File: src/rtl/door_ctrl_fsm.sv
// Elevator door controller: open/dwell/close sequencing with limit switches, motion timeout,
// reopen limiting with forced nudge close (enabled by DOOR_NUDGE_EN), and a latched fault state.
module door_ctrl_fsm #(
  parameter int unsigned TICK_DIV    = 100000000,
  parameter int unsigned DWELL_S     = 15,
  parameter int unsigned MOTION_TO_S = 10,
  parameter int unsigned MAX_REOPEN  = 3
) (
  input  logic       clk,
  input  logic       reset,
  input  logic       door_req,
  input  logic       open_btn,
  input  logic       close_btn,
  input  logic       door_sensor,
  input  logic       open_lim,
  input  logic       closed_lim,
  output logic       motor_open,
  output logic       motor_close,
  output logic       nudge,
  output logic       door_closed,
  output logic       fault,
  output logic [2:0] state
);

  typedef enum logic [2:0] {
    S_CLOSED  = 3'd0,
    S_OPENING = 3'd1,
    S_OPEN    = 3'd2,
    S_CLOSING = 3'd3,
    S_NUDGE   = 3'd4,
    S_FAULT   = 3'd5
  } state_t;

  localparam int unsigned PW         = $clog2(TICK_DIV);
  localparam logic [PW-1:0] PRESC_MAX = PW'(TICK_DIV - 1);
  localparam logic [7:0] DWELL_LD    = 8'(DWELL_S);
  localparam logic [7:0] MOTION_LAST = 8'(MOTION_TO_S - 1);
  localparam logic [3:0] REOPEN_LIM  = 4'(MAX_REOPEN);

  state_t        cur, nxt;
  logic [PW-1:0] presc;
  logic [7:0]    dwell;
  logic [7:0]    motion_tmr;
  logic [3:0]    reopen_cnt;
  logic          req_q;
  logic          tick;
  logic          motion_to;
  logic          load_dwell;
  logic          reopen;
  logic          nudge_sel;

  assign tick      = (presc == PRESC_MAX);
  // Timeout fires on the tick that would bring the timer up to MOTION_TO_S.
  assign motion_to = tick && (motion_tmr == MOTION_LAST);

`ifdef DOOR_NUDGE_EN
  assign nudge_sel = (reopen_cnt >= REOPEN_LIM);
`else
  assign nudge_sel = 1'b0;
`endif

  always_comb begin
    nxt        = cur;
    load_dwell = 1'b0;
    reopen     = 1'b0;
    case (cur)
      S_CLOSED: begin
        if (door_req && ((door_req && !req_q) || open_btn)) nxt = S_OPENING;
      end
      S_OPENING: begin
        if (open_lim) begin
          nxt        = S_OPEN;
          load_dwell = 1'b1;
        end else if (motion_to) begin
          nxt = S_FAULT;
        end
      end
      S_OPEN: begin
        if (door_sensor || open_btn)       load_dwell = 1'b1;
        else if (close_btn)                nxt = S_CLOSING;
        else if (tick && (dwell <= 8'd1))  nxt = S_CLOSING;
      end
      S_CLOSING: begin
        if (door_sensor || open_btn) begin
          reopen = 1'b1;
          nxt    = nudge_sel ? S_NUDGE : S_OPENING;
        end else if (closed_lim) begin
          nxt = S_CLOSED;
        end else if (motion_to) begin
          nxt = S_FAULT;
        end
      end
      S_NUDGE: begin
        if (closed_lim)     nxt = S_CLOSED;
        else if (motion_to) nxt = S_FAULT;
      end
      S_FAULT: nxt = S_FAULT;
      default: nxt = S_FAULT;
    endcase
  end

  always_ff @(posedge clk or posedge reset) begin
    if (reset) begin
      cur   <= S_CLOSED;
      req_q <= 1'b0;
    end else begin
      cur   <= nxt;
      req_q <= door_req;
    end
  end

  always_ff @(posedge clk or posedge reset) begin
    if (reset) begin
      presc <= '0;
    end else if ((nxt != cur) || load_dwell || tick) begin
      presc <= '0;
    end else begin
      presc <= presc + 1'b1;
    end
  end

  always_ff @(posedge clk or posedge reset) begin
    if (reset) begin
      dwell <= 8'd0;
    end else if (load_dwell) begin
      dwell <= DWELL_LD;
    end else if ((cur == S_OPEN) && tick && (dwell != 8'd0)) begin
      dwell <= dwell - 8'd1;
    end
  end

  always_ff @(posedge clk or posedge reset) begin
    if (reset) begin
      motion_tmr <= 8'd0;
    end else if (nxt != cur) begin
      motion_tmr <= 8'd0;
    end else if (tick && (motion_tmr != 8'hFF) &&
                 ((cur == S_OPENING) || (cur == S_CLOSING) || (cur == S_NUDGE))) begin
      motion_tmr <= motion_tmr + 8'd1;
    end
  end

  // Saturates just past the limit; only the comparison against MAX_REOPEN matters.
  always_ff @(posedge clk or posedge reset) begin
    if (reset) begin
      reopen_cnt <= 4'd0;
    end else if ((nxt == S_CLOSED) && (cur != S_CLOSED)) begin
      reopen_cnt <= 4'd0;
    end else if (reopen && (reopen_cnt != 4'hF) && (reopen_cnt <= REOPEN_LIM)) begin
      reopen_cnt <= reopen_cnt + 4'd1;
    end
  end

  assign motor_open  = (cur == S_OPENING);
  assign motor_close = (cur == S_CLOSING) || (cur == S_NUDGE);
  assign fault       = (cur == S_FAULT);
  assign door_closed = (cur == S_CLOSED) && closed_lim;
  assign state       = cur;

`ifdef DOOR_NUDGE_EN
  assign nudge = (cur == S_NUDGE);
`else
  assign nudge = 1'b0;
`endif

endmodule

File: config.mk
export PLATFORM = ihp-sg13g2
export DESIGN_NAME = door_ctrl_fsm
export DESIGN_NICKNAME = d
export VERILOG_FILES = /design/src/rtl/door_ctrl_fsm.sv
export SDC_FILE = /design/constraint.sdc
export NUM_CORES = 1
export LEC_CHECK = 0
export ABC_AREA = 1
export BUFFER_PORTS_ARGS = -buffer_cell sg13g2_buf_4
export CAP_MARGIN = 40
export CORE_MARGIN = 20
export CORE_UTILIZATION = 40
export DETAILED_ROUTE_END_ITERATION = 10
export MAX_ROUTING_LAYER = Metal4
export PLACE_DENSITY = 0.62
export SLEW_MARGIN = 40
export SYNTH_ARGS = -nofsm -noshare
export SYNTH_HDL_FRONTEND = slang
export SYNTH_SLANG_ARGS = --single-unit
File: constraint.sdc
create_clock -name clk -period 2.9 [get_ports clk]
set_input_delay 0.87 -clock clk [delete_from_list [all_inputs] [get_ports clk]]
set_output_delay 0.87 -clock clk [all_outputs]
set_load 0.01 [all_outputs]
File: ihp-sg13g2_excerpts/config.mk
# Excerpt of ihp-sg13g2/config.mk
# A value set with ?= is a default, which the design's own settings replace.
export DONT_USE_CELLS += \
sg13g2_lgcp_1 \
sg13g2_sighold \
sg13g2_slgcp_1 \
sg13g2_dfrbp_2
export IO_PLACER_V ?= Metal2
export IO_PLACER_H ?= Metal3
export CORE_MARGIN ?= 17.5
export PLACE_DENSITY ?= 0.65
export MIN_ROUTING_LAYER    ?= Metal2
export MAX_ROUTING_LAYER    ?= Metal5
File: ihp-sg13g2_excerpts/tech.lef
# Excerpt of ihp-sg13g2/lef/sg13g2_tech.lef
LAYER Metal2
  TYPE ROUTING ;
  DIRECTION VERTICAL ;
  PITCH 0.48 ;
  WIDTH 0.20 ;
END Metal2
LAYER Metal3
  TYPE ROUTING ;
  DIRECTION HORIZONTAL ;
  PITCH 0.42 ;
  WIDTH 0.20 ;
END Metal3
LAYER Metal4
  TYPE ROUTING ;
  DIRECTION VERTICAL ;
  PITCH 0.48 ;
  WIDTH 0.20 ;
END Metal4
LAYER Metal5
  TYPE ROUTING ;
  DIRECTION HORIZONTAL ;
  PITCH 0.42 ;
  WIDTH 0.20 ;
END Metal5
# Excerpt of ihp-sg13g2/lef/sg13g2_stdcell.lef
SITE CoreSite
  CLASS CORE ;
  SIZE 0.48 BY 3.78 ;
END CoreSite
File: ihp-sg13g2_excerpts/setRC.tcl
# Excerpt of ihp-sg13g2/setRC.tcl
# Resistance in kohm and capacitance in pF, per um of wire. Final timing uses extracted values instead.
set_layer_rc -layer Metal2 -resistance 2.53519E-03 -capacitance 1.69121E-04
set_layer_rc -layer Metal3 -resistance 1.54329E-03 -capacitance 1.82832E-04
set_layer_rc -layer Metal4 -resistance 6.31424E-04 -capacitance 1.66454E-04
set_layer_rc -layer Metal5 -resistance 6.84051E-04 -capacitance 8.57431E-05
set_wire_rc -signal -resistance 2.07259E-03 -capacitance 1.73072E-04
set_wire_rc -clock -resistance 2.48603E-03 -capacitance 1.44812E-04
File: ihp-sg13g2_excerpts/cells.lib
/* Parts of the Liberty data used for synthesis and timing (excerpt, values as in the source).
   Cells: for some kinds of gate, the type with the most total area after synthesis (run 1). It also
   covers part of the worst setup path after layout (run 1). Some of that path's arcs have their
   delay table, with only the index points near the path's slews and loads. Everything else is left
   out. */
/* ihp-sg13g2/lib/sg13g2_stdcell_typ_1p20V_25C.lib */
library (sg13g2_stdcell_typ_1p20V_25C) {
  delay_model : table_lookup;
  capacitive_load_unit (1,pf);
  leakage_power_unit : "1pW";
  time_unit : "1ns";
  voltage_unit : "1V";
  nom_temperature : 25;
  nom_voltage : 1.2;
  operating_conditions (sg13g2_stdcell_typ_1p20V_25C) {
    process : 1;
    temperature : 25;
    voltage : 1.2;
  }
  lu_table_template (TIMING_DELAY_7x7ds1) {
    variable_1 : input_net_transition;
    variable_2 : total_output_net_capacitance;
  }
  cell (sg13g2_buf_4) {
    area : 14.5152;
    pin (X) {
      direction : "output";
      function : "A";
      timing () {
        related_pin : "A";
        timing_sense : positive_unate;
        timing_type : combinational;
        cell_fall (TIMING_DELAY_7x7ds1) {
          index_1 ("0.0186, 0.0966, 0.174");
          index_2 ("0.001, 0.0936, 0.156");
          values ( \
            "0.0624446, 0.126646, 0.162059", \
            "0.0998451, 0.165055, 0.200625", \
            "0.124525, 0.191821, 0.227359" \
          );
        }
      }
    }
    pin (A) {
      direction : "input";
      capacitance : 0.00370215;
    }
  }
  cell (sg13g2_dfrbpq_1) {
    area : 48.9888;
    cell_leakage_power : 510.516;
    pin (Q) {
      direction : "output";
      function : "IQ";
    }
    pin (CLK) {
      direction : "input";
      capacitance : 0.00276968;
    }
    pin (D) {
      direction : "input";
      capacitance : 0.00141962;
    }
    pin (RESET_B) {
      direction : "input";
      capacitance : 0.00508666;
    }
    ff (IQ,IQN) {
      clear : "RESET_B'";
      clocked_on : "CLK";
      next_state : "D";
    }
  }
  cell (sg13g2_inv_1) {
    area : 5.4432;
    cell_leakage_power : 63.0032;
    pin (Y) {
      direction : "output";
      function : "!(A)";
      timing () {
        related_pin : "A";
        timing_sense : negative_unate;
        timing_type : combinational;
        cell_fall (TIMING_DELAY_7x7ds1) {
          index_1 ("0.174, 0.3294");
          index_2 ("0.001, 0.0234, 0.039");
          values ( \
            "0.0504068, 0.151895, 0.196172", \
            "0.0639681, 0.20284, 0.259958" \
          );
        }
      }
    }
    pin (A) {
      direction : "input";
      capacitance : 0.00286745;
    }
  }
  cell (sg13g2_nand2_1) {
    area : 7.2576;
    cell_leakage_power : 81.2456;
    pin (Y) {
      direction : "output";
      function : "!(A*B)";
    }
    pin (A) {
      direction : "input";
      capacitance : 0.00288593;
    }
    pin (B) {
      direction : "input";
      capacitance : 0.00297812;
    }
  }
  cell (sg13g2_nand3_1) {
    area : 9.072;
    pin (Y) {
      direction : "output";
      function : "!(A*B*C)";
      timing () {
        related_pin : "C";
        timing_sense : negative_unate;
        timing_type : combinational;
        cell_fall (TIMING_DELAY_7x7ds1) {
          index_1 ("0.0966, 0.174, 0.3294");
          index_2 ("0.001, 0.0234");
          values ( \
            "0.0828929, 0.223763", \
            "0.099889, 0.250183", \
            "0.123249, 0.295429" \
          );
        }
      }
    }
    pin (A) {
      direction : "input";
      capacitance : 0.00287977;
    }
    pin (B) {
      direction : "input";
      capacitance : 0.00300949;
    }
    pin (C) {
      direction : "input";
      capacitance : 0.00297917;
    }
  }
  cell (sg13g2_nor2_1) {
    area : 7.2576;
    cell_leakage_power : 82.9235;
    pin (Y) {
      direction : "output";
      function : "!(A+B)";
      timing () {
        related_pin : "A";
        timing_sense : negative_unate;
        timing_type : combinational;
        cell_rise (TIMING_DELAY_7x7ds1) {
          index_1 ("0.0186, 0.0966, 0.174");
          index_2 ("0.001, 0.0234, 0.039");
          values ( \
            "0.0419479, 0.172917, 0.262696", \
            "0.0656106, 0.20404, 0.294121", \
            "0.078468, 0.231196, 0.322426" \
          );
        }
      }
      timing () {
        related_pin : "B";
        timing_sense : negative_unate;
        timing_type : combinational;
        cell_fall (TIMING_DELAY_7x7ds1) {
          index_1 ("0.0186, 0.0966, 0.174");
          index_2 ("0.001, 0.0234");
          values ( \
            "0.0219387, 0.0737406", \
            "0.0431965, 0.119781", \
            "0.0545436, 0.154157" \
          );
        }
      }
    }
    pin (A) {
      direction : "input";
      capacitance : 0.00304068;
    }
    pin (B) {
      direction : "input";
      capacitance : 0.00291906;
    }
  }
  cell (sg13g2_nor3_1) {
    area : 9.072;
    pin (Y) {
      direction : "output";
      function : "!(A+B+C)";
      timing () {
        related_pin : "C";
        timing_sense : negative_unate;
        timing_type : combinational;
        cell_rise (TIMING_DELAY_7x7ds1) {
          index_1 ("0.0186, 0.0966, 0.174, 0.3294");
          index_2 ("0.001, 0.0234, 0.039");
          values ( \
            "0.05497, 0.255903, 0.392517", \
            "0.079928, 0.28532, 0.42247", \
            "0.0963977, 0.315647, 0.452484", \
            "0.11943, 0.375461, 0.516709" \
          );
        }
      }
    }
    pin (A) {
      direction : "input";
      capacitance : 0.00301098;
    }
    pin (B) {
      direction : "input";
      capacitance : 0.00302226;
    }
    pin (C) {
      direction : "input";
      capacitance : 0.00289876;
    }
  }
  cell (sg13g2_o21ai_1) {
    area : 9.072;
    pin (Y) {
      direction : "output";
      function : "!((A1+A2)*B1)";
      timing () {
        related_pin : "A1";
        timing_sense : negative_unate;
        timing_type : combinational;
        cell_rise (TIMING_DELAY_7x7ds1) {
          index_1 ("0.0186, 0.0966, 0.174");
          index_2 ("0.001, 0.0234, 0.039");
          values ( \
            "0.0668415, 0.223627, 0.330984", \
            "0.0953483, 0.256032, 0.363672", \
            "0.113884, 0.283765, 0.391799" \
          );
        }
      }
    }
    pin (A1) {
      direction : "input";
      capacitance : 0.00337155;
    }
    pin (A2) {
      direction : "input";
      capacitance : 0.0033406;
    }
    pin (B1) {
      direction : "input";
      capacitance : 0.00320963;
    }
  }
}
**Cells and area after synthesis (run 1), for the excerpt's cell types**

Instances and area:

| library cell | count | total area (sq um) |
|---|---|---|
| dfrbpq_1 | 47 | 2302.5 |
| nor2_1 | 59 | 428.2 |
| nor3_1 | 41 | 372.0 |
| inv_1 | 56 | 304.8 |
| nand2_1 | 28 | 203.2 |
| nand3_1 | 15 | 136.1 |
| o21ai_1 | 14 | 127.0 |
| other types (14) | 50 | 522.5 |
| all cells | 310 | 4396.3 |

**Worst setup path after layout (run 1), arc by arc**

With extracted wires. A load is pins plus wire; the timer also models wire resistance, so a delay can differ from the table's value at that load.

- Path type: input port to flip-flop
- Input arrival: 0.8700 ns

Arc by arc:

| library cell | pins | edge in and out | input wire delay (ns) | input slew (ns) | load (pF) | arc delay (ns) |
|---|---|---|---|---|---|---|
| buf_4 | A to X | fall to fall | 0.0000 | 0.0001 | 0.0038 | 0.0555 |
| nor2_1 | A to Y | fall to rise | 0.0000 | 0.0178 | 0.0176 | 0.1386 |
| nand3_1 | C to Y | rise to fall | 0.0002 | 0.1579 | 0.0080 | 0.1426 |
| o21ai_1 | A1 to Y | fall to rise | 0.0000 | 0.1040 | 0.0092 | 0.1566 |
| nor2_1 | B to Y | rise to fall | 0.0000 | 0.1266 | 0.0042 | 0.0600 |
| nor3_1 | C to Y | fall to rise | 0.0000 | 0.0396 | 0.0036 | 0.0852 |
| nand2_1 | A to Y | rise to fall | 0.0000 | 0.0856 | 0.0160 | 0.1236 |
| nor3_1 | C to Y | fall to rise | 0.0002 | 0.1091 | 0.0168 | 0.2293 |
| inv_1 | A to Y | rise to fall | 0.0001 | 0.2440 | 0.0129 | 0.1191 |
| buf_1 | A to X | fall to fall | 0.0001 | 0.0892 | 0.0240 | 0.1400 |
| buf_1 | A to X | fall to fall | 0.0002 | 0.0808 | 0.0257 | 0.1403 |
| nor3_1 | C to Y | fall to rise | 0.0001 | 0.0860 | 0.0029 | 0.0938 |

- Arrival time: 2.3557 ns
- Required time: 3.0025 ns
- Path slack: 0.6468 ns

==> results of run 1 <==
## placed cells by master, fill, tap and decap left out
cell type | netlist | layout
o21ai_1 | 14 | 14
or2_1 | 1 | 1
nand2_2 | 1 | 1
tielo | 1 | 1
nand4_1 | 7 | 7
nand3b_1 | 1 | 1
nand2b_1 | 3 | 3
xnor2_1 | 2 | 2
inv_1 | 56 | 57
a22oi_1 | 1 | 1
nor4_1 | 5 | 5
nor3_1 | 41 | 41
nor3_2 | 4 | 4
buf_1 | 5 | 11
nand2_1 | 28 | 28
nor2_1 | 59 | 59
dfrbpq_1 | 47 | 47
nand3_1 | 15 | 15
xor2_1 | 2 | 2
nor2b_1 | 6 | 6
a21oi_1 | 11 | 11
buf_4 | 0 | 23
## report_power, final
group          switching, mW  internal [mW]
sequential           0.00108          0.861
combinational         0.0122        0.00750
clock                  0.139          0.115
total                  0.152          0.984
## worst min-delay path, stage by stage, from the launching register on
cell and delay (ps):
dfrbpq_1 170, inv_1 40, nor3_1 40
## area by class of cell
cell class                      count  area (µm²)
Clock buffer                        9         131
Tie cell                            1        7.26
Fill cell                         654        5900
Multi-Input combinational cell    201        1750
Sequential cell                    47        2300
Clock inverter                      1        5.44
Inverter                           56         305
Timing Repair Buffer               25         283
## final timing paths
path	start	end	slack, ps	depth (start not counted)
min reg2reg	dwell[7]	dwell[7]	290	2
max in group asynchronous	reset	presc[13]	1490	4
max	door_sensor	presc[9]	650	12
min in group asynchronous	reset	state[0]	950	2
min	dwell[7]	dwell[7]	290	2
max reg2reg	presc[0]	presc[26]	850	11
## flip-flops by register name (all words and copies together) (netlist names)
signal	flops
presc	27
req_q	1
motion_tmr	8
dwell	8
state	3
## cell families (layout without fill, tap and decap cells)
group	count (synthesis)	count (layout)	share of synthesized area [%]
compound gates	26	26	5.41
xor+xnor	4	4	1.32
buf+inv	61	91	7.76
flops	47	47	52.4
other cells	1	1	0.165
simple gates	171	171	33.0
## metal layers
layer   wire length, µm  track usage [%]  vias to the layer above
Metal5                0                -                        -
Metal4              106                0                        0
Metal3             2780             6.85                       29
Metal2             3730             11.8                      855
Metal1                -                -                     1097
==> metrics.md, run 1 <==
| Metric | Value |
|---|---|
| Status | `complete, no violations` |
| Root Driver | `buf_4` |
| Post-Route WL | `6610 µm` |
| Row count | `27` |
| CP arrival | `2360 ps` |
| Synth Warn # | `1` |
| Min setup slack post-route | `around 650 ps` |
| Worst slack at placement | `451 ps` |
| Clk buf depth | `2` |
| Die width | `145 µm` |
| Final std cells w/o fill | `340` |
| Dpl hpwl | `5080 µm` |
| Vias in the first global route | `between 1.5k and 2k` |
| #FFs+latches synth | `47` |
| RePlAce Congestion | `0.559` |
| Setup Skew | `6.58 ps` |
| Placed instance area | `between 4000 and 5000 µm²` |
| VDD IR-drop max | `slightly above 3 mV` |
| Final nets | `around 350` |
| Sequential area share after synthesis | `52.4%` |
| Vias | `1,981` |
| Final Cell Area | `4780 µm²` |
| Final setup vio count | `0` |
| Setup Fix Bufs, Post-CTS | `0` |
| Die footprint | `21,000 µm²` |
| Mapped Cells | `310` |
| Setup crit end kind | `register` |
| Mapped cell area | `4400 µm²` |
| Initial antenna violation count | `0` |
| Pin count of the biggest net entering global routing | `9` |
| Post-synth top flop | `dfrbpq_1` |
| Hold WS | `289 ps` |
| Max-fanout violation count | `0` |
| Kind of cell adding the most delay to the critical path | `simple AND/OR/NAND/NOR gates` |
| Critical path type | `in2reg` |
| DRT iter0 DRCs | `approximately 100` |
| Mapped Avg Cell Area | `14.2 µm²` |
| Min-delay worst type | `reg2reg` |
| Final Core Density | `44.8%` |
| Fin crit period | `2250 ps` |
| Post-CTS Hold Fix Bufs | `0` |
| Slew HR | `about nine tenths` |
| Commonest cells in the netlist | `nor2_1 (59), inv_1 (56), dfrbpq_1 (47)` |
| Clock transition at path regs | `40 ps` |
| Top-count cell post-synth | `nor2_1` |
| RSZ-0062 raised after global routing | `no` |
| Share of cells above drive strength 1 | `between 8 and 9%` |
| P per Cell Area | `approximately 240 nW/µm²` |
| Max Cap Viol | `0` |
| Cell taking the most area after synthesis | `dfrbpq_1` |
| Top post-synthesis cells by area | `dfrbpq_1 (52%), nor2_1 (9.7%), nor3_1 (8.5%)` |
| Num CTS Buffers | `9` |
| Period utilisation layout | `77.7%` |
| DR DRC count | `0` |
| Worst-margin pin slew | `295 ps` |
| First-pass GRT wire length | `10,900 µm` |
| IO Pins | `16` |
| Core Footprint | `10,700 µm²` |
| Synth cell types | `21` |
| Starting density of the core | `approximately two fifths` |
| Leak | `384 nW` |
| Worst-path fanout max | `7` |
| Die height | `145 µm` |
| Placed Cells | `330` |
| Critical-path cell list | `buf_4, nor2_1, nand3_1, o21ai_1, nor2_1, nor3_1, nand2_1, nor3_1, inv_1, buf_1, buf_1, nor3_1` |
| Max incr delay on CP | `230 ps` |
| Port Buffers | `14` |
| P&R area growth vs syn | `8.71%` |
| N_diodes | `0` |
| Worst-skew pair later-pin latency | `240 ps` |
| Slew Viols, Final | `0` |
| Tot GR Track Use | `6.29%` |
| Required @ worst endpoint | `3000 ps` |
| Max Freq | `0.444 GHz` |
| Setup tns final | `0 ps` |
| Gr ovfl total | `0` |
| # Taps | `0` |
| Sink Count | `47` |
| Final Hold Vio Count | `0` |
| TritonCTS clock tree | `done` |
| Resized cells post-CTS | `0` |
| Post-synth top area share | `52.4%` |
| # H-tree levels | `3` |
| Post-route ant nets | `0` |
| Buf+Inv Stages, Crit Path | `4` |
| Routed len/inst | `19.5 µm` |
| PnR Total Power | `1.14 mW` |
| Element type at the critical path start | `input pin` |
| DRT Pass-1 Iters | `4` |
| Slowest CP cell | `nor3_1` |
| Crit-path most repeated cell | `nor3_1` |
| Vias/cell | `between 5 and 6` |
| Syn_nets | `about 320` |
Power figures use the tool's default switching activity.
==> run 2, diff against run 1 <==
--- a/config.mk
+++ b/config.mk
@@ -5,14 +5,14 @@
 export SDC_FILE = /design/constraint.sdc
 export NUM_CORES = 1
 export LEC_CHECK = 0
-export ABC_AREA = 1
+export ABC_AREA = 0
 export BUFFER_PORTS_ARGS = -buffer_cell sg13g2_buf_4
 export CAP_MARGIN = 40
 export CORE_MARGIN = 20
 export CORE_UTILIZATION = 40
 export DETAILED_ROUTE_END_ITERATION = 10
 export MAX_ROUTING_LAYER = Metal4
-export PLACE_DENSITY = 0.62
+export PLACE_DENSITY = 0.61
 export SLEW_MARGIN = 40
 export SYNTH_ARGS = -nofsm -noshare
 export SYNTH_HDL_FRONTEND = slang
==> constraint.sdc (replaced) <==
create_clock -name clk -period 2.2 [get_ports clk]
set_input_delay 0.66 -clock clk [delete_from_list [all_inputs] [get_ports clk]]
set_output_delay 0.66 -clock clk [all_outputs]
set_load 0.01 [all_outputs]
==> run 2 against run 1 <==
Net effect: register-to-register slack lost 500 ps; global-route usage increased by 0.95 points; clock power grew 32%; die area increased by 10%; first-iteration DRC count grew 47%; critical path depth down 5; synthesized area rose by 15%; largest cell class is now multi-input gates.
==> metrics.md, run 2 <==
| Metric | Value |
|---|---|
| Num CTS Buffers | `9 (unchanged)` |
| Synth Warn # | `1 (unchanged)` |
| Row count | `28 (was 27)` |
| Post-CTS Hold Fix Bufs | `0 (unchanged)` |
| PnR Total Power | `1.99 mW (was 1.14 mW)` |
| Top-count cell post-synth | `dfrbpq_1 (was nor2_1)` |
| # Taps | `0 (unchanged)` |
| Commonest non-fill, non-tap cells in the layout | `dfrbpq_1 (47), nor2_1 (34), buf_1 (25) (was nor2_1 (59), inv_1 (57), dfrbpq_1 (47))` |
| CP arrival | `1950 ps (was 2360 ps)` |
| Tot GR Track Use | `7.24% (was 6.29%)` |
| Max Freq | `0.540 GHz` |
| Top Registers | `presc x27, dwell x8, motion_tmr x8 (unchanged)` |
| Final setup vio count | `0 (unchanged)` |
| Worst-margin pin slew | `516 ps (was 295 ps)` |
| Period utilisation layout | `between 80% and 90%` |
| Placed instance area | `5260 µm² (was 4640 µm²)` |
| DRT iter0 DRCs | `150 (was 102)` |
| Comb power frac | `21.8% (was 1.7%)` |
| Internal power | `1.50 mW (was 0.984 mW)` |
| Post-route ant nets | `0 (unchanged)` |
| Die height | `152 µm (was 145 µm)` |
| Top post-synthesis cells by area | `dfrbpq_1 (46%), nor2_1 (4.9%), xor2_1 (4.3%) (was dfrbpq_1 (52%), nor2_1 (9.7%), nor3_1 (8.5%))` |
| Final std cells w/o fill | `354 (was 340)` |
| Setup Skew | `8.09 ps (was 6.58 ps)` |
| Routed len/inst | `23.4 µm (was 19.5 µm)` |
| Seq pwr share | `61.3% (was 75.9%)` |
| First-pass GRT wire length | `14,200 µm (was 10,900 µm)` |
| Share of cells above drive strength 1 | `7.91% (was 8.24%)` |
| Net Sw Power | `0.488 mW (was 0.152 mW)` |
| Placed Cells | `344 (was 330)` |
| IO Pins | `16 (unchanged)` |
| Clock power frac | `16.9% (was 22.4%)` |
| RSZ-0062 raised after global routing | `no (unchanged)` |
| Setup Fix Bufs, Post-CTS | `0 (unchanged)` |
| XOR/XNOR share of the synthesized area | `7.21% (was 1.32%)` |
| Die footprint | `23,200 µm² (was 21,000 µm²)` |
| Max-fanout violation count | `0 (unchanged)` |
| TritonCTS clock tree | `done (unchanged)` |
| Biggest register | `presc (unchanged)` |
| Mux share of post-synthesis cell area | `1.44% (was 0%)` |
| Initial antenna violation count | `0 (unchanged)` |
| Setup tns final | `0 ps (unchanged)` |
| Mapped Cells | `319 (was 310)` |
| Gr ovfl total | `0 (unchanged)` |
| Simple-gate share of the synthesized area | `31.1% (was 33.0%)` |
| P per Cell Area | `369 nW/µm² (was 238 nW/µm²)` |
| Largest family of logic cells by synthesized area | `simple AND/OR/NAND/NOR gates (unchanged)` |
| Max reg flops | `27 (unchanged)` |
| Sequential area share after synthesis | `45.7% (was 52.4%)` |
| Setup crit end kind | `register (unchanged)` |
| #FFs+latches synth | `47 (unchanged)` |
| Min-delay worst type | `reg2reg (unchanged)` |
| # H-tree levels | `3 (unchanged)` |
| Clock transition at path regs | `50 ps (was 40 ps)` |
| Root Driver | `buf_4 (unchanged)` |
| P&R area growth vs syn | `7.17% (was 8.71%)` |
| Leak | `419 nW (was 384 nW)` |
| Mapped cell area | `5040 µm² (was 4400 µm²)` |
| Mapped Avg Cell Area | `15.8 µm² (was 14.2 µm²)` |
| Status | `complete, no violations (unchanged)` |
| Worst-path fanout max | `8 (was 7)` |
| Post-synth top flop | `dfrbpq_1 (unchanged)` |
| Sink Count | `47 (unchanged)` |
| Sw Ratio | `24.5% (was 13.4%)` |
| Dpl hpwl | `6310 µm (was 5080 µm)` |
| Compound-Gate Fraction of Synth Area | `9.36% (was 5.41%)` |
| Worst-skew pair later-pin latency | `240 ps (about the same)` |
| Final Hold Vio Count | `0 (unchanged)` |
| Element type at the critical path start | `register (was input pin)` |
| Port Buffers | `14 (unchanged)` |
| Fin crit period | `approximately 1900 ps` |
| Starting density of the core | `42.6% (was 41.2%)` |
| Vias | `2,311 (was 1,981)` |
| Leading cell type in the layout, fill and taps excluded | `dfrbpq_1 (was nor2_1)` |
| Core Footprint | `11,800 µm² (was 10,700 µm²)` |
| Commonest cells in the netlist | `dfrbpq_1 (47), nor2_1 (34), nand3_1 (21) (was nor2_1 (59), inv_1 (56), dfrbpq_1 (47))` |
| Post-Route WL | `8290 µm (was 6610 µm)` |
| Max Cap Viol | `0 (unchanged)` |
| Pin count of the biggest net entering global routing | `9 (unchanged)` |
| Syn_nets | `327 (was 318)` |
| Resized cells post-CTS | `0 (unchanged)` |
| VDD IR-drop max | `4.26 mV (was 3.11 mV)` |
| DRT Pass-1 Iters | `4 (unchanged)` |
| Slew Viols, Final | `0 (unchanged)` |
| Clk buf depth | `2 (unchanged)` |
| Hold WS | `274 ps (was 289 ps)` |
| DR DRC count | `0 (unchanged)` |
| Required @ worst endpoint | `2300 ps (was 3000 ps)` |
| N_diodes | `0 (unchanged)` |
| Critical path type | `reg2reg (was in2reg)` |
| Post-synth top area share | `45.7% (was 52.4%)` |
| Vias in the first global route | `2,447 (was 1,963)` |
| Cell taking the most area after synthesis | `dfrbpq_1 (unchanged)` |
| Final Cell Area | `5400 µm² (was 4780 µm²)` |
| Slew HR | `79.4% (was 88.2%)` |
| Vias/cell | `6.53 (was 5.83)` |
| Die width | `152 µm (was 145 µm)` |
| RePlAce Congestion | `0.603 (was 0.559)` |
| Final nets | `363 (was 349)` |
| Synth cell types | `32 (was 21)` |
==> run 2: cells by family after synthesis <==
logic type | Yosys count
buffers and inverters | 31
muxes | 4
other | 1
xor gates and xnor gates | 25
and+or+nand+nor | 166
AOI/OAI and AO/OA | 45
DFF | 47
==> run 2: area by class of cell <==
class                      count  area (µm²)
timing repair buffer          40         394
clock inverter                 1        5.44
sequential                    47        2300
multi-input combinational    240        2470
tie                            1        7.26
clock buffer                   9         131
fill                         722        6440
inverter                      16        87.1
==> run 2: layer usage <==
metal   part of all wire, %  wire length [µm]  track usage, %  vias to the layer above
Metal2                   53              4390            12.3                     1043
Metal3                   46              3820            8.89                       27
Metal4                  1.0                84               0                        0
Metal5                    0                 0               -                        -
Metal1                    -                 -               -                     1241
==> run 2: power by group through the flow <==
stage	Clock (mW)	Sequential (mW)	Combinational (mW)
6_report	0.336	1.22	0.434
5_1_grt	0.379	1.23	0.493
4_1_cts	0.353	1.22	0.442
3_5_place_dp	0	1.24	0.440
3_3_place_gp	0	1.23	0.434
2_1_floorplan	0	1.23	0.327
==> run 2: critical path: stages, from the launching register on <==
cell,delay [ps]
dfrbpq_1,240
nand4_1,260
nor3_2,250
nand4_1,300
buf_1,190
buf_1,170
or3_1,170
a221oi_1,130
==> run 2: worst paths after layout <==
kind	startpoint	end	slack [ps]	cells past startpoint
worst max-delay path	presc[4]	motion_tmr[4]	350	7
worst min-delay path	dwell[7]	dwell[7]	270	2
worst max register to register	presc[4]	motion_tmr[4]	350	7
worst min register to register	dwell[7]	dwell[7]	270	2
max in group asynchronous	reset	presc[1]	940	4
min in group asynchronous	reset	presc[20]	780	2
==> run 2: metrics by stage <==
stage,setup slack (ps),utilization [%]
final,350,45.6
after global routing,177,45.6
after CTS,341,45.6
after detailed placement,355,44.5
after global placement,352,44.5
after floorplan,511,-
==> run 3, diff against run 2 <==
--- a/config.mk
+++ b/config.mk
@@ -12,7 +12,7 @@
 export CORE_UTILIZATION = 40
 export DETAILED_ROUTE_END_ITERATION = 10
 export MAX_ROUTING_LAYER = Metal4
-export PLACE_DENSITY = 0.61
+export PLACE_DENSITY = 0.63
 export SLEW_MARGIN = 40
 export SYNTH_ARGS = -nofsm -noshare
 export SYNTH_HDL_FRONTEND = slang
==> constraint.sdc (replaced) <==
create_clock -name clk -period 1.55 [get_ports clk]
set_input_delay 0.465 -clock clk [delete_from_list [all_inputs] [get_ports clk]]
set_output_delay 0.465 -clock clk [all_outputs]
set_load 0.01 [all_outputs]
==> run 3 against run 2 <==
Net effect: combinational power rose by 64%; non-clock buffer count rose by 12; via count rose by 3.6%; sequential power rose by 42%; final cell count rose by 3.4%; sequential cell count did not move; clock-buffer cell count did not move; power rose by 47%; clock power rose by 41%; critical path type is now reg2out; largest cell class unchanged; largest power group unchanged.
==> metrics.md, run 3 (synthesis gave the netlist of run 2 again) <==
| Metric | Value |
|---|---|
| # Taps | `0 (unchanged)` |
| Worst-path fanout max | `6 (was 8)` |
| Final setup vio count | `0 (unchanged)` |
| RSZ-0062 raised after global routing | `no (unchanged)` |
| Worst-skew pair later-pin latency | `230 ps (was 240 ps)` |
| TritonCTS clock tree | `done (unchanged)` |
| Slew Viols, Final | `0 (unchanged)` |
| Post-Route WL | `8650 µm (was 8290 µm)` |
| VDD IR-drop max | `4.55 mV (was 4.26 mV)` |
| Critical-path cell list | `buf_1, nor2b_2, a22oi_1, inv_1, buf_4 (was nand4_1, nor3_2, nand4_1, buf_1, buf_1, or3_1, a221oi_1)` |
| Port Buffers | `14 (unchanged)` |
| FF-to-FF Start | `presc[0] (was presc[4])` |
| Setup crit end kind | `output pin (was register)` |
| Placed instance area | `5390 µm² (was 5260 µm²)` |
| Worst-margin pin slew | `342 ps (was 516 ps)` |
| Max reg flops | `27 (unchanged)` |
| WL Metal2 | `4730 µm (was 4390 µm)` |
| Clk buf depth | `2 (unchanged)` |
| Tot GR Track Use | `7.19% (was 7.24%)` |
| Max incr delay on CP | `240 ps (was 300 ps)` |
| Element type at the critical path start | `register (unchanged)` |
| Post-route ant nets | `0 (unchanged)` |
| Metal3 WL | `3660 µm (was 3820 µm)` |
| Vias in the first global route | `2,385 (was 2,447)` |
| Slew HR | `86.4% (was 79.4%)` |
| Row count | `28 (unchanged)` |
| Die height | `152 µm (unchanged)` |
| Clock transition at path regs | `40 ps (was 50 ps)` |
| Fin crit period | `around 1500 ps` |
| Root Driver | `buf_4 (unchanged)` |
| Final Cell Area | `5550 µm² (was 5400 µm²)` |
| Placed Cells | `354 (was 344)` |
| IO Pins | `16 (unchanged)` |
| Hold WS | `276 ps (was 274 ps)` |
| Metal4 routed WL | `252 µm (was 84 µm)` |
| Routed len/inst | `23.6 µm (was 23.4 µm)` |
| Commonest non-fill, non-tap cells in the layout | `dfrbpq_1 (47), nor2_1 (33), buf_1 (28) (was dfrbpq_1 (47), nor2_1 (34), buf_1 (25))` |
| Final Hold Vio Count | `0 (unchanged)` |
| Setup Skew | `5.74 ps (was 8.09 ps)` |
| Status | `complete, no violations (unchanged)` |
| Max-fanout violation count | `0 (unchanged)` |
| Leak | `412 nW (was 419 nW)` |
| Slowest CP cell | `dfrbpq_1 (was nand4_1)` |
| End point of the critical path | `motor_close (was motion_tmr[4])` |
| Initial antenna violation count | `0 (unchanged)` |
| DRT iter0 DRCs | `182 (was 150)` |
| Required @ worst endpoint | `1080 ps (was 2300 ps)` |
| # H-tree levels | `3 (unchanged)` |
| Setup tns final | `0 ps (unchanged)` |
| N_diodes | `0 (unchanged)` |
| Gr ovfl total | `0 (unchanged)` |
| Vias/cell | `6.54 (was 6.53)` |
| Share of cells above drive strength 1 | `10.7% (was 7.91%)` |
| Num CTS Buffers | `9 (unchanged)` |
| First-pass GRT wire length | `14,000 µm (was 14,200 µm)` |
| Fill cells | `715 (was 722)` |
| Final nets | `375 (was 363)` |
| Final std cells w/o fill | `366 (was 354)` |
| P&R area growth vs syn | `10.3% (was 7.17%)` |
| Max Cap Viol | `0 (unchanged)` |
| R2R Setup Slk | `110 ps (was 350 ps)` |
| Min-delay worst type | `reg2reg (unchanged)` |
| P per Cell Area | `526 nW/µm² (was 369 nW/µm²)` |
| Sink Count | `47 (unchanged)` |
| Core Footprint | `11,800 µm² (unchanged)` |
| Pin count of the biggest net entering global routing | `9 (unchanged)` |
| DR DRC count | `0 (unchanged)` |
| Starting density of the core | `42.6% (unchanged)` |
| DRT Pass-1 Iters | `4 (unchanged)` |
| RR Endpoint | `motion_tmr[7] (was motion_tmr[4])` |
| Die width | `152 µm (unchanged)` |
| Max Freq | `0.683 GHz` |
| Worst setup path startpoint | `state[0] (was presc[4])` |
| RePlAce Congestion | `0.565 (was 0.603)` |
| Critical path type | `reg2out (was reg2reg)` |
| Top Metal Used | `Metal4 (unchanged)` |
| Biggest register | `presc (unchanged)` |
| Die footprint | `23,200 µm² (unchanged)` |
| Vias | `2,394 (was 2,311)` |
| Dpl hpwl | `6620 µm (was 6310 µm)` |
| CP arrival | `1000 ps (was 1950 ps)` |
| Register-to-Register Path Depth | `8 (was 7)` |
| Top Registers | `presc x27, dwell x8, motion_tmr x8 (unchanged)` |
| Period utilisation layout | `a little over nine tenths` |
| Leading cell type in the layout, fill and taps excluded | `dfrbpq_1 (unchanged)` |
[run 3: cell type report]
| cell class | count | area, µm² | area share, % |
|---|---|---|---|
| Inverter | 16 | 87.1 | 1.57 |
| Clock inverter | 1 | 5.44 | 0.0980 |
| Timing Repair Buffer | 52 | 543 | 9.77 |
| Sequential cell | 47 | 2300 | 41.5 |
| Clock buffer | 9 | 131 | 2.35 |
| Multi-Input combinational cell | 240 | 2480 | 44.6 |
| Tie cell | 1 | 7.26 | 0.131 |
[run 3: repair_timing]
item,CTS,global route
endpoints found under the setup margin,0,6
hold buffers,0,0
gates resized for setup,0,4
setup buffers,0,2
[run 3: worst min-delay path by stage]
| stage | startpoint | end | slack [ps] | cells past startpoint |
|---|---|---|---|---|
| 6_report | dwell[7] | dwell[7] | 280 | 2 |
| 5_1_grt | door_req | req_q | 290 | 1 |
| 4_1_cts | dwell[7] | dwell[7] | 280 | 2 |
| 3_5_place_dp | dwell[7] | dwell[7] | 260 | 2 |
| 3_3_place_gp | dwell[7] | dwell[7] | 260 | 2 |
| 2_1_floorplan | dwell[7] | dwell[7] | 250 | 2 |
[run 3: where the power goes]
part	switching (mW)	internal, mW
clock network	0.259	0.215
logic	0.413	0.301
registers	0.0443	1.69
[run 3: metrics by stage]
| stage | power, mW | util (%) | setup slack (ps) |
|---|---|---|---|
| final | 2.92 | 46.9 | 85.8 |
| after global routing | 3.05 | 46.9 | 3.96 |
| after CTS | 2.93 | 46.7 | 47.3 |
| after detailed placement | 2.46 | 45.5 | 26.1 |
| after global placement | 2.45 | 45.5 | 48.7 |
| after floorplan | 2.21 | - | 56.0 |
[run 3: worst max-delay path: cells and delay by family, from the launching register on]
family / cells / cell delay [ps]
and+or+nand+nor: 1 / 170
AOI/OAI and AO/OA: 1 / 80
DFF: 1 / 240
buffers and inverters: 3 / 280
[run 3: layer usage]
layer	track usage, %	vias to the layer above
Metal1	-	1264
Metal2	13.5	1076
Metal3	7.83	54
Metal4	0.0393	0
Metal5	-	-
